**src/rtl/rs_frame_packer_if.sv**
```systemverilog
// Byte-wide AXI-Stream link used on both sides of rs_frame_packer.
//
// Handshake: a beat transfers on a rising clock edge where tvalid and tready
// are both high. Once the master raises tvalid it holds tvalid, tdata and
// tlast unchanged until that transfer. tready may rise or fall at any time,
// and the master never waits for tready before raising tvalid.
interface rs_frame_packer_if;
  logic [7:0] tdata;
  logic       tvalid;
  logic       tready;
  logic       tlast;

  modport master (
    output tdata,
    output tvalid,
    output tlast,
    input  tready
  );

  modport slave (
    input  tdata,
    input  tvalid,
    input  tlast,
    output tready
  );
endinterface

```
**src/rtl/rs_frame_packer.sv**
```systemverilog
// rs_frame_packer: puts a 4-byte attached sync marker in front of every RS
// codeword and forwards the codeword bytes with full backpressure.
// Codewords of the wrong length still end the output frame at the right
// place. A short codeword ends the frame early. A long codeword is cut at
// CW_LEN bytes and the rest of it is discarded. Both cases pulse len_err.
//
// Optional build macro RANDOMIZER_EN: XORs codeword bytes, but never ASM
// bytes, with the CCSDS pseudo-randomizer h(x) = x^8+x^7+x^5+x^3+1. The
// randomizer is seeded to 8'hFF at the start of each frame.
//
// state_dbg exposes the FSM state for checkers and debug.
module rs_frame_packer #(
  parameter int          CW_LEN = 255,
  parameter logic [31:0] ASM    = 32'h1ACFFC1D,
  parameter int          CNT_W  = 16
) (
  input  logic               core_clk,
  input  logic               rst,
  rs_frame_packer_if.slave   s_axis,
  rs_frame_packer_if.master  m_axis,
  output logic [CNT_W-1:0]   frame_cnt,
  output logic [CNT_W-1:0]   len_err_cnt,
  output logic               len_err,
  output logic [1:0]         state_dbg
);

  // Width of the codeword byte counter. It counts 0 .. CW_LEN-1.
  localparam int BC_W = $clog2(CW_LEN + 1);

  typedef enum logic [1:0] {
    ST_IDLE = 2'd0,
    ST_ASM  = 2'd1,
    ST_DATA = 2'd2,
    ST_DROP = 2'd3
  } state_t;

  state_t           state, state_nxt;
  logic [1:0]       asm_idx, asm_idx_nxt;
  logic [BC_W-1:0]  byte_cnt, byte_cnt_nxt;
  logic [BC_W:0]    byte_num;
  logic             at_len;

  logic [7:0]       out_data, out_data_nxt;
  logic             out_valid, out_valid_nxt;
  logic             out_last, out_last_nxt;

  logic             out_ld;
  logic             s_ready;
  logic             data_acc;
  logic             frame_done;
  logic             err_hit;
  logic             seed;
  logic [7:0]       asm_byte;
  logic [7:0]       data_byte;

  // The output register may take a new value when it is empty or its
  // current beat is being accepted this cycle.
  assign out_ld = !out_valid || m_axis.tready;

  // byte_num is the 1-based position of the byte offered right now.
  assign byte_num = {1'b0, byte_cnt} + (BC_W+1)'(1);
  assign at_len   = (byte_num == (BC_W+1)'(CW_LEN));

  // A codeword byte is consumed and forwarded on this edge.
  assign data_acc = (state == ST_DATA) && s_axis.tvalid && out_ld;

  // Select the marker byte to send, most significant byte first.
  always_comb begin
    asm_byte = ASM[31:24];
    case (asm_idx)
      2'd0:    asm_byte = ASM[31:24];
      2'd1:    asm_byte = ASM[23:16];
      2'd2:    asm_byte = ASM[15:8];
      default: asm_byte = ASM[7:0];
    endcase
  end

`ifdef RANDOMIZER_EN
  logic [7:0] lfsr;

  // Advance the randomizer by 8 bits. Bit 7 of the window is the oldest
  // sequence bit, so the window itself is the MSB-first output byte.
  function automatic logic [7:0] lfsr_adv(input logic [7:0] w);
    logic [7:0] t;
    t = w;
    for (int i = 0; i < 8; i++) begin
      t = {t[6:0], t[0] ^ t[2] ^ t[4] ^ t[7]};
    end
    return t;
  endfunction

  // Randomizer state: seeded on entry to ASM, stepped per forwarded byte.
  always_ff @(posedge core_clk) begin
    if (rst) begin
      lfsr <= 8'hFF;
    end else if (seed) begin
      lfsr <= 8'hFF;
    end else if (data_acc) begin
      lfsr <= lfsr_adv(lfsr);
    end
  end

  assign data_byte = s_axis.tdata ^ lfsr;
`else
  assign data_byte = s_axis.tdata;
`endif

  // Next-state logic, output register load and input ready.
  always_comb begin
    state_nxt     = state;
    asm_idx_nxt   = asm_idx;
    byte_cnt_nxt  = byte_cnt;
    out_data_nxt  = out_data;
    out_valid_nxt = out_valid;
    out_last_nxt  = out_last;
    s_ready       = 1'b0;
    frame_done    = 1'b0;
    err_hit       = 1'b0;
    seed          = 1'b0;

    // If nothing new is loaded, the register empties once its beat is taken.
    if (out_ld) begin
      out_valid_nxt = 1'b0;
    end

    case (state)
      ST_IDLE: begin
        // The waiting byte is only a trigger. It is consumed later, in DATA.
        if (s_axis.tvalid) begin
          state_nxt   = ST_ASM;
          asm_idx_nxt = 2'd0;
          seed        = 1'b1;
        end
      end

      ST_ASM: begin
        if (out_ld) begin
          out_data_nxt  = asm_byte;
          out_valid_nxt = 1'b1;
          out_last_nxt  = 1'b0;
          asm_idx_nxt   = asm_idx + 2'd1;
          if (asm_idx == 2'd3) begin
            state_nxt    = ST_DATA;
            byte_cnt_nxt = '0;
          end
        end
      end

      ST_DATA: begin
        s_ready = out_ld;
        if (data_acc) begin
          out_data_nxt  = data_byte;
          out_valid_nxt = 1'b1;
          out_last_nxt  = 1'b0;
          byte_cnt_nxt  = byte_cnt + BC_W'(1);
          // The frame ends on tlast or at CW_LEN, whichever comes first.
          // Both together is a good frame. Either one alone is a length
          // error.
          if (s_axis.tlast || at_len) begin
            out_last_nxt = 1'b1;
            frame_done   = 1'b1;
            err_hit      = s_axis.tlast ^ at_len;
            state_nxt    = s_axis.tlast ? ST_IDLE : ST_DROP;
          end
        end
      end

      default: begin
        // ST_DROP: swallow the rest of an overlong codeword.
        s_ready = 1'b1;
        if (s_axis.tvalid && s_axis.tlast) begin
          state_nxt = ST_IDLE;
        end
      end
    endcase
  end

  // State, output register and saturating counters.
  always_ff @(posedge core_clk) begin
    if (rst) begin
      state       <= ST_IDLE;
      asm_idx     <= 2'd0;
      byte_cnt    <= '0;
      out_data    <= 8'h00;
      out_valid   <= 1'b0;
      out_last    <= 1'b0;
      frame_cnt   <= '0;
      len_err_cnt <= '0;
      len_err     <= 1'b0;
    end else begin
      state     <= state_nxt;
      asm_idx   <= asm_idx_nxt;
      byte_cnt  <= byte_cnt_nxt;
      out_data  <= out_data_nxt;
      out_valid <= out_valid_nxt;
      out_last  <= out_last_nxt;
      len_err   <= err_hit;
      if (frame_done && (frame_cnt != {CNT_W{1'b1}})) begin
        frame_cnt <= frame_cnt + CNT_W'(1);
      end
      if (err_hit && (len_err_cnt != {CNT_W{1'b1}})) begin
        len_err_cnt <= len_err_cnt + CNT_W'(1);
      end
    end
  end

  assign s_axis.tready = s_ready;
  assign m_axis.tdata  = out_data;
  assign m_axis.tvalid = out_valid;
  assign m_axis.tlast  = out_last;
  assign state_dbg     = state;

endmodule

```
**src/flat_wrapper.sv**
```systemverilog
// flat-port wrapper written by rule: the top's interface ports become plain ports
module rs_frame_packer_flat 
#(
  parameter int          CW_LEN = 255,
  parameter logic [31:0] ASM    = 32'h1ACFFC1D,
  parameter int          CNT_W  = 16
)
  (core_clk, rst, frame_cnt, len_err_cnt, len_err, state_dbg, s_axis_tdata, s_axis_tvalid, s_axis_tlast, s_axis_tready, m_axis_tdata, m_axis_tvalid, m_axis_tlast, m_axis_tready);
  rs_frame_packer_if s_axis_i ();
  rs_frame_packer_if m_axis_i ();
  input  logic core_clk;
  input  logic rst;
  output logic [CNT_W-1:0] frame_cnt;
  output logic [CNT_W-1:0] len_err_cnt;
  output logic len_err;
  output logic [1:0] state_dbg;
  input wire logic [$bits(s_axis_i.tdata)-1:0] s_axis_tdata;
  input wire logic [$bits(s_axis_i.tvalid)-1:0] s_axis_tvalid;
  input wire logic [$bits(s_axis_i.tlast)-1:0] s_axis_tlast;
  output wire logic [$bits(s_axis_i.tready)-1:0] s_axis_tready;
  output wire logic [$bits(m_axis_i.tdata)-1:0] m_axis_tdata;
  output wire logic [$bits(m_axis_i.tvalid)-1:0] m_axis_tvalid;
  output wire logic [$bits(m_axis_i.tlast)-1:0] m_axis_tlast;
  input wire logic [$bits(m_axis_i.tready)-1:0] m_axis_tready;
  assign s_axis_i.tdata = s_axis_tdata;
  assign s_axis_i.tvalid = s_axis_tvalid;
  assign s_axis_i.tlast = s_axis_tlast;
  assign s_axis_tready = s_axis_i.tready;
  assign m_axis_tdata = m_axis_i.tdata;
  assign m_axis_tvalid = m_axis_i.tvalid;
  assign m_axis_tlast = m_axis_i.tlast;
  assign m_axis_i.tready = m_axis_tready;
  rs_frame_packer #(.CW_LEN(CW_LEN), .ASM(ASM), .CNT_W(CNT_W)) u_core (.core_clk(core_clk), .rst(rst), .s_axis(s_axis_i), .m_axis(m_axis_i), .frame_cnt(frame_cnt), .len_err_cnt(len_err_cnt), .len_err(len_err), .state_dbg(state_dbg));
endmodule
```
**config.mk**
```make
export PLATFORM = ihp-sg13g2
export DESIGN_NAME = rs_frame_packer_flat
export DESIGN_NICKNAME = d
export VERILOG_FILES = /design/src/rtl/rs_frame_packer_if.sv /design/src/rtl/rs_frame_packer.sv /design/src/flat_wrapper.sv
export SDC_FILE = /design/constraint.sdc
export NUM_CORES = 1
export LEC_CHECK = 0
export BUFFER_PORTS_ARGS = -buffer_cell sg13g2_buf_4
export CORE_MARGIN = 17
export CORE_UTILIZATION = 45
export DETAILED_ROUTE_END_ITERATION = 6
export PLACE_DENSITY = 0.67
export RECOVER_POWER = 25
export SYNTH_ARGS = -nofsm -noshare
export SYNTH_HDL_FRONTEND = slang
export SYNTH_SLANG_ARGS = --single-unit
```
**constraint.sdc**
```tcl
create_clock -name core_clk -period 2.88 [get_ports core_clk]
set_clock_uncertainty 0.2 [all_clocks]
set_input_delay 0.576 -clock core_clk [delete_from_list [all_inputs] [get_ports core_clk]]
set_output_delay 0.576 -clock core_clk [all_outputs]
set_load 0.02 [all_outputs]
```
**ihp-sg13g2_excerpts/config.mk**
```make
# Excerpt of ihp-sg13g2/config.mk
# The design's config.mk overrides what is set with ?=.
export DONT_USE_CELLS += \
sg13g2_lgcp_1 \
sg13g2_sighold \
sg13g2_slgcp_1 \
sg13g2_dfrbp_2
export IO_PLACER_V ?= Metal2
export IO_PLACER_H ?= Metal3
export CORE_MARGIN ?= 17.5
export PLACE_DENSITY ?= 0.65
export MIN_ROUTING_LAYER    ?= Metal2
export MAX_ROUTING_LAYER    ?= Metal5
```
**ihp-sg13g2_excerpts/tech.lef**
```lef
# Excerpt of ihp-sg13g2/lef/sg13g2_tech.lef
LAYER Metal1
  TYPE ROUTING ;
  DIRECTION HORIZONTAL ;
  PITCH 0.42 ;
  WIDTH 0.16 ;
END Metal1
LAYER Metal2
  TYPE ROUTING ;
  DIRECTION VERTICAL ;
  PITCH 0.48 ;
  WIDTH 0.20 ;
END Metal2
LAYER Metal3
  TYPE ROUTING ;
  DIRECTION HORIZONTAL ;
  PITCH 0.42 ;
  WIDTH 0.20 ;
END Metal3
LAYER Metal4
  TYPE ROUTING ;
  DIRECTION VERTICAL ;
  PITCH 0.48 ;
  WIDTH 0.20 ;
END Metal4
LAYER Metal5
  TYPE ROUTING ;
  DIRECTION HORIZONTAL ;
  PITCH 0.42 ;
  WIDTH 0.20 ;
END Metal5
# Excerpt of ihp-sg13g2/lef/sg13g2_stdcell.lef
SITE CoreSite
  CLASS CORE ;
  SIZE 0.48 BY 3.78 ;
END CoreSite
```
**ihp-sg13g2_excerpts/setRC.tcl**
```tcl
# Excerpt of ihp-sg13g2/setRC.tcl
# Resistance in kohm and capacitance in pF, per um of wire. Final timing uses extracted values instead.
set_layer_rc -layer Metal2 -resistance 2.53519E-03 -capacitance 1.69121E-04
set_layer_rc -layer Metal3 -resistance 1.54329E-03 -capacitance 1.82832E-04
set_layer_rc -layer Metal4 -resistance 6.31424E-04 -capacitance 1.66454E-04
set_layer_rc -layer Metal5 -resistance 6.84051E-04 -capacitance 8.57431E-05
set_wire_rc -signal -resistance 2.07259E-03 -capacitance 1.73072E-04
set_wire_rc -clock -resistance 2.48603E-03 -capacitance 1.44812E-04
```
**ihp-sg13g2_excerpts/cells.lib**
```liberty
/* Excerpt of the cell library that the flow read, with its values unchanged. Cells: for some kinds
   of gate, the type with the most instances after synthesis. Some cells of the worst setup path
   after layout are included. Some of that path's arcs have their delay table, in full. The other
   tables are samples, cut to their first index points. Everything else is left out. */
/* ihp-sg13g2/lib/sg13g2_stdcell_typ_1p20V_25C.lib */
library (sg13g2_stdcell_typ_1p20V_25C) {
  delay_model : table_lookup;
  capacitive_load_unit (1,pf);
  leakage_power_unit : "1pW";
  time_unit : "1ns";
  voltage_unit : "1V";
  nom_temperature : 25;
  nom_voltage : 1.2;
  operating_conditions (sg13g2_stdcell_typ_1p20V_25C) {
    process : 1;
    temperature : 25;
    voltage : 1.2;
  }
  power_lut_template (POWER_7x7ds1) {
    variable_1 : input_transition_time;
    variable_2 : total_output_net_capacitance;
  }
  lu_table_template (TIMING_DELAY_7x7ds1) {
    variable_1 : input_net_transition;
    variable_2 : total_output_net_capacitance;
  }
  power_lut_template (passive_POWER_7x1ds1) {
    variable_1 : input_transition_time;
  }
  cell (sg13g2_a21oi_1) {
    area : 9.072;
    cell_leakage_power : 114.477;
    pin (Y) {
      direction : "output";
      function : "!((A1*A2)+B1)";
    }
    pin (A1) {
      direction : "input";
      capacitance : 0.00301392;
      rise_capacitance : 0.00298592;
      fall_capacitance : 0.00304192;
    }
    pin (A2) {
      direction : "input";
      capacitance : 0.00304949;
      rise_capacitance : 0.00309582;
      fall_capacitance : 0.00300316;
    }
    pin (B1) {
      direction : "input";
      capacitance : 0.00287829;
      rise_capacitance : 0.0029488;
      fall_capacitance : 0.00280779;
    }
  }
  cell (sg13g2_dfrbpq_1) {
    area : 48.9888;
    cell_leakage_power : 510.516;
    pin (Q) {
      direction : "output";
      function : "IQ";
    }
    pin (CLK) {
      direction : "input";
      capacitance : 0.00276968;
      rise_capacitance : 0.00296935;
      fall_capacitance : 0.00253673;
      internal_power () {
        rise_power (passive_POWER_7x1ds1) {
          index_1 ("0.0186, 0.0966");
          values ( \
            "0.0110468, 0.0106605" \
          );
        }
      }
    }
    pin (D) {
      direction : "input";
      capacitance : 0.00141962;
      rise_capacitance : 0.00140953;
      fall_capacitance : 0.00142972;
    }
    pin (RESET_B) {
      direction : "input";
      capacitance : 0.00508666;
      rise_capacitance : 0.00509659;
      fall_capacitance : 0.00507838;
    }
    ff (IQ,IQN) {
      clear : "RESET_B'";
      clocked_on : "CLK";
      next_state : "D";
    }
  }
  cell (sg13g2_inv_1) {
    area : 5.4432;
    cell_leakage_power : 63.0032;
    pin (Y) {
      direction : "output";
      function : "!(A)";
    }
    pin (A) {
      direction : "input";
      capacitance : 0.00286745;
      rise_capacitance : 0.0029192;
      fall_capacitance : 0.00281571;
    }
  }
  cell (sg13g2_nand2b_1) {
    area : 9.072;
    pin (Y) {
      direction : "output";
      function : "!(!A_N*B)";
      timing () {
        related_pin : "A_N";
        timing_sense : positive_unate;
        timing_type : combinational;
        cell_fall (TIMING_DELAY_7x7ds1) {
          index_1 ("0.0186, 0.0966, 0.174, 0.3294, 0.6408, 1.263, 2.5074");
          index_2 ("0.001, 0.0234, 0.039, 0.0648, 0.108, 0.18, 0.3");
          values ( \
            "0.0626503, 0.158686, 0.222765, 0.32854, 0.505194, 0.799829, 1.29049", \
            "0.0948581, 0.191487, 0.25572, 0.361616, 0.538731, 0.83314, 1.32399", \
            "0.11484, 0.211766, 0.276001, 0.381948, 0.558875, 0.853438, 1.34449", \
            "0.142651, 0.240671, 0.305152, 0.411212, 0.588038, 0.882696, 1.37386", \
            "0.179495, 0.280579, 0.34457, 0.450354, 0.627321, 0.922105, 1.41301", \
            "0.224471, 0.333789, 0.397423, 0.502937, 0.67897, 0.973889, 1.46451", \
            "0.27708, 0.403655, 0.467955, 0.573956, 0.750569, 1.04411, 1.53455" \
          );
        }
      }
    }
    pin (A_N) {
      direction : "input";
      capacitance : 0.00224218;
      rise_capacitance : 0.0022721;
      fall_capacitance : 0.00221226;
    }
    pin (B) {
      direction : "input";
      capacitance : 0.00302537;
      rise_capacitance : 0.00314371;
      fall_capacitance : 0.00290704;
    }
  }
  cell (sg13g2_nor2_1) {
    area : 7.2576;
    cell_leakage_power : 82.9235;
    pin (Y) {
      direction : "output";
      function : "!(A+B)";
      internal_power () {
        related_pin : "B";
        rise_power (POWER_7x7ds1) {
          index_1 ("0.0186, 0.0966, 0.174");
          index_2 ("0.001, 0.0234, 0.039");
          values ( \
            "0.00214703, 0.00254861, 0.00255102", \
            "0.00206685, 0.00230515, 0.00233929", \
            "0.00221496, 0.00228389, 0.00230219" \
          );
        }
      }
    }
    pin (A) {
      direction : "input";
      capacitance : 0.00304068;
      rise_capacitance : 0.00301218;
      fall_capacitance : 0.00306918;
    }
    pin (B) {
      direction : "input";
      capacitance : 0.00291906;
      rise_capacitance : 0.00299277;
      fall_capacitance : 0.00284534;
    }
  }
  cell (sg13g2_o21ai_1) {
    area : 9.072;
    cell_leakage_power : 126.64;
    pin (Y) {
      direction : "output";
      function : "!((A1+A2)*B1)";
      timing () {
        related_pin : "A2";
        timing_sense : negative_unate;
        timing_type : combinational;
        cell_rise (TIMING_DELAY_7x7ds1) {
          index_1 ("0.0186, 0.0966, 0.174, 0.3294, 0.6408, 1.263, 2.5074");
          index_2 ("0.001, 0.0234, 0.039, 0.0648, 0.108, 0.18, 0.3");
          values ( \
            "0.0584838, 0.216364, 0.323736, 0.501108, 0.797254, 1.29094, 2.11355", \
            "0.0878974, 0.251992, 0.359716, 0.537206, 0.834034, 1.32767, 2.1505", \
            "0.108542, 0.286795, 0.394957, 0.572486, 0.869307, 1.3633, 2.186", \
            "0.138326, 0.351492, 0.466028, 0.646014, 0.942668, 1.43697, 2.25916", \
            "0.182284, 0.454787, 0.590403, 0.787454, 1.09313, 1.58775, 2.4096", \
            "0.246029, 0.602823, 0.773941, 1.01491, 1.36082, 1.8818, 2.7062", \
            "0.341258, 0.812032, 1.03885, 1.34698, 1.78162, 2.39048, 3.28783" \
          );
        }
      }
    }
    pin (A1) {
      direction : "input";
      capacitance : 0.00337155;
      rise_capacitance : 0.00346418;
      fall_capacitance : 0.00327892;
    }
    pin (A2) {
      direction : "input";
      capacitance : 0.0033406;
      rise_capacitance : 0.00352754;
      fall_capacitance : 0.00315366;
    }
    pin (B1) {
      direction : "input";
      capacitance : 0.00320963;
      rise_capacitance : 0.00329962;
      fall_capacitance : 0.00311964;
    }
  }
}
```
# --- Cells and area after synthesis, for the excerpt's cell types ---
synth_cells_by_type:
  columns: ["cell", "n", "total_area_um2"]
  rows:
  - ["dfrbpq_1", 55, 2694.4]
  - ["nor2_1", 44, 319.3]
  - ["a21oi_1", 34, 308.4]
  - ["o21ai_1", 28, 254.0]
  - ["inv_1", 23, 125.2]
  - ["nand2b_1", 6, 54.4]
  - ["other types (30)", 174, 1899.6]
  - ["total", 364, 5655.4]

# --- Worst setup path after layout, arc by arc ---
# With extracted wires. A load is pins plus wire; the timer also models wire resistance, so a delay can differ from the table's value at that load.
layout_launch:
  kind: "input to output"
  input_arrival_ns: 0.5760
layout_path_arcs:
  columns: ["cell", "arc", "edges", "input_wire_delay_ns", "in_slew_ns", "fanout", "load_pF", "cell_delay_ns", "t_out_ns"]
  rows:
  - ["buf_4", "A->X", "fall->fall", 0.0000, 0.0001, 2, 0.0071, 0.0578, 0.6338]
  - ["nand2b_1", "A_N->Y", "fall->fall", 0.0001, 0.0200, 7, 0.0289, 0.1817, 0.8156]
  - ["o21ai_1", "A2->Y", "fall->rise", 0.0002, 0.1740, 1, 0.0034, 0.1277, 0.9435]
  - ["inv_1", "A->Y", "rise->fall", 0.0000, 0.0943, 1, 0.0040, 0.0496, 0.9931]
  - ["buf_4", "A->X", "fall->fall", 0.0000, 0.0324, 1, 0.0227, 0.0840, 1.0771]
layout_path_end:
  t_arrival_ns: 1.0774
  required_time_ns: 2.1040
  path_slack_ns: 1.0266

==> impl_metrics.json <==
{
  "die_w_um": 146,
  "synth_top_area_share_pct": 47.6,
  "drt-total-wl_mm": 10.5,
  "setup_viol": 0,
  "yosysMostFrequentCell": "dfrbpq_1",
  "use_metal2_pct": 18.4,
  "coreArea_sq_um": 12200,
  "synth-compound-area-share_pct": 12.5,
  "post_cts_resized": 0,
  "worst_slack_ns": 1.03,
  "cts_buffers": 9,
  "grt_antenna_before_repair": 0,
  "vias": 2773,
  "drv_slew": 0,
  "crit_arrival_ns": 1.08,
  "syn_to_final_growth_pct": 21.4,
  "fillers": 717,
  "synth_area_per_cell_sq_um": 15.5,
  "use_metal4_pct": 0,
  "synth_common_cells": "55 x dfrbpq_1, 44 x nor2_1, 34 x a21oi_1",
  "diodes": 0,
  "synth_xor_area_share_pct": 0.257,
  "drtAntennaViolNets": 0,
  "placed_cell_area_sq_um": 6900,
  "taps": 0,
  "metal3_usage_pct": 10.7,
  "powerDensity_nw_per_um2": 203,
  "hpwl_mm": 8.28,
  "grt_pass1_vias": 2875,
  "htree_levels": 3,
  "endpoint_kind": "primary output",
  "final_hold_viol_count": 0,
  "path_clk_slew_ns": 0.05,
  "worst-setup-path-type": "in2out",
  "yosysWarnings": 1,
  "synth_seq_cells": 55,
  "synth_top_cell_by_area": "dfrbpq_1",
  "drive_above_1_share_pct": 10.6,
  "slew_headroom_pct": 83.8,
  "clkLatencyLatePin_ns": 0.24,
  "cp_slowest_cell": "nand2b_1",
  "path_cells": "buf_4, nand2b_1, o21ai_1, inv_1, buf_4",
  "grt_start_max_net_pins": 9,
  "muxShareOfSynthArea_pct": 5.77,
  "grt_usage_pct": 7.05,
  "numPortBuffers": 58,
  "cap_violations": 0,
  "viasPerCell": 5.66,
  "rsz0062_at_grt": "no",
  "min_period_over_period_pct": 64.4,
  "crit_path_frequent_cell": "buf_4",
  "busiest_layer": "Metal2",
  "p_int_uw": 1180,
  "holdBufCountCts": 0,
  "period_minus_slack_ns": 1.85,
  "netlist_instances": 364,
  "drv_fanout": 0,
  "pre_cts_slack_ns": 0.895,
  "drt_iter0_markers": 189,
  "synthDistinctLibCells": 36,
  "clkPwrFrac_pct": 20.0,
  "tightestPinTransition_ns": 0.405,
  "place_congestion": 0.489,
  "status": "finished, final reports clean",
  "startpoint_type": "primary input",
  "leakagePower_uw": 0.355,
  "cts_buffer_depth": 2,
  "timing.setup.tns_ns": 0,
  "multi_input_area_sq_um": 2670,
  "p_switching_uw": 214,
  "pwr-share-seq_pct": 74.7,
  "fin_area_sq_um": 6870,
  "fin_nets": 504,
  "postCtsSetupRepairBufs": 0,
  "critPathMaxStageDelay_ns": 0.18,
  "cts-root-buf": "buf_4",
  "die_y_um": 146,
  "grt_first_pass_wirelength_mm": 17.6,
  "fmax_mhz": 540,
  "initial_utilization_pct": 46.3,
  "finish.utilization_pct": 56.3,
  "regArea_sq_um": 2690,
  "placementRows": 29,
  "synthSimpleGateAreaFrac_pct": 28.6,
  "switching_share_pct": 15.3,
  "die-area_sq_um": 21300,
  "cts_tree": "built",
  "gr-total-overflow": 0,
  "synth_comb_area_leader": "simple AND/OR/NAND/NOR gates",
  "hold_path.class": "reg2reg",
  "syn_area_sq_um": 5660,
  "ys.flop_type": "dfrbpq_1",
  "avgRoutedWirePerCell_um": 21.4,
  "yosys-top-cells-area": "dfrbpq_1 48%, mux2_1 5.8%, nor2_1 5.6%, a21oi_1 5.5%, o21ai_1 4.5%",
  "io-pin-count": 59,
  "vdd_drop_max_mv": 2.58,
  "drt_first_pass_iters": 4,
  "combinationalPowerShare_pct": 5.2,
  "critPathMaxFanout": 7,
  "crit_required_ns": 2.10,
  "cts.sink_count": 55,
  "yosysSeqAreaShare_pct": 47.6,
  "power.total_uw": 1400,
  "drcViolationCount": 0
}
[area by class of cell]
| class | count | share of cell area [%] |
|---|---|---|
| flip-flops and latches | 55 | 39.2 |
| multi-input cells | 266 | 38.9 |
| repair buffers | 81 | 12.3 |
| tie cells | 55 | 5.81 |
| clock buffers | 9 | 1.90 |
| inverters | 23 | 1.82 |
| clock inverters | 1 | 0.0793 |
[registers in the layout (all words and copies together), names as in the netlist]
register and count:
u_core.frame_cnt 16, u_core.len_err_cnt 16, u_core.byte_cnt 8, u_core.m_axis.tdata 8, u_core.asm_idx 2, u_core.state_dbg 2
u_core.len_err 1, u_core.m_axis.tlast 1, u_core.m_axis.tvalid 1
[placed cells by master, fill, tap and decap left out, types with 6 or more instances in the layout]
cell type / Yosys / layout
mux2_1: 18 / 18
inv_1: 23 / 24
nand2b_1: 6 / 6
nor2_1: 44 / 44
buf_1: 16 / 46
nand4_1: 12 / 12
and4_1: 6 / 6
buf_4: 0 / 44
and2_1: 6 / 6
tiehi: 1 / 55
nor3_1: 22 / 22
nand3_1: 14 / 14
nor2b_1: 19 / 19
a21oi_1: 34 / 34
nand2_1: 18 / 18
o21ai_1: 28 / 28
dfrbpq_1: 55 / 55
[power groups by stage]
stage                     logic, uW  registers, uW  clock network [uW]
after detailed placement       77.3           1060                   0
after global placement         76.6           1060                   0
after floorplan                43.1           1060                   0
final                          73.0           1040                 280
after global routing           82.9           1040                 325
after CTS                      77.6           1040                 295
[layer usage]
layer	share of wire [%]	routed length, um
Metal2	54	5680
Metal3	43	4530
Metal4	2.5	263
Metal5	0	0
[worst max-delay path, delay by kind of cell]
family	cells	cell delay (ns)
buffers and inverters	3	0.19
AND/OR/NAND/NOR	1	0.18
AO/OA/AOI/OAI	1	0.13
[through the flow]
stage,instances,hold slack (ns)
6_report,490,0.106
3_3_place_gp,480,0.0887
3_5_place_dp,480,0.0957
4_1_cts,490,0.112
2_1_floorplan,418,0.0709
5_1_grt,490,0.136
[worst paths after layout]
kind | depth (start not counted) | start | slack (ns) | end
setup / recovery | 5 | m_axis_tready | 1.03 | s_axis_tready
hold / removal | 2 | u_core.m_axis.tdata[4]$_SDFFE_PP0P_ | 0.11 | u_core.m_axis.tdata[4]$_SDFFE_PP0P_
setup reg to reg | 6 | u_core.byte_cnt[1]$_SDFFE_PP0P_ | 1.10 | u_core.len_err_cnt[6]$_SDFFE_PP0P_
hold reg to reg | 2 | u_core.m_axis.tdata[4]$_SDFFE_PP0P_ | 0.11 | u_core.m_axis.tdata[4]$_SDFFE_PP0P_
[logic make-up after synthesis]
family,count (synthesis)
AND/OR/NAND/NOR,174
AO/OA/AOI/OAI,73
flip-flops,55
buffers and inverters,42
multiplexers,18
XOR/XNOR,1
other,1
(Power assumes the default switching activity.)
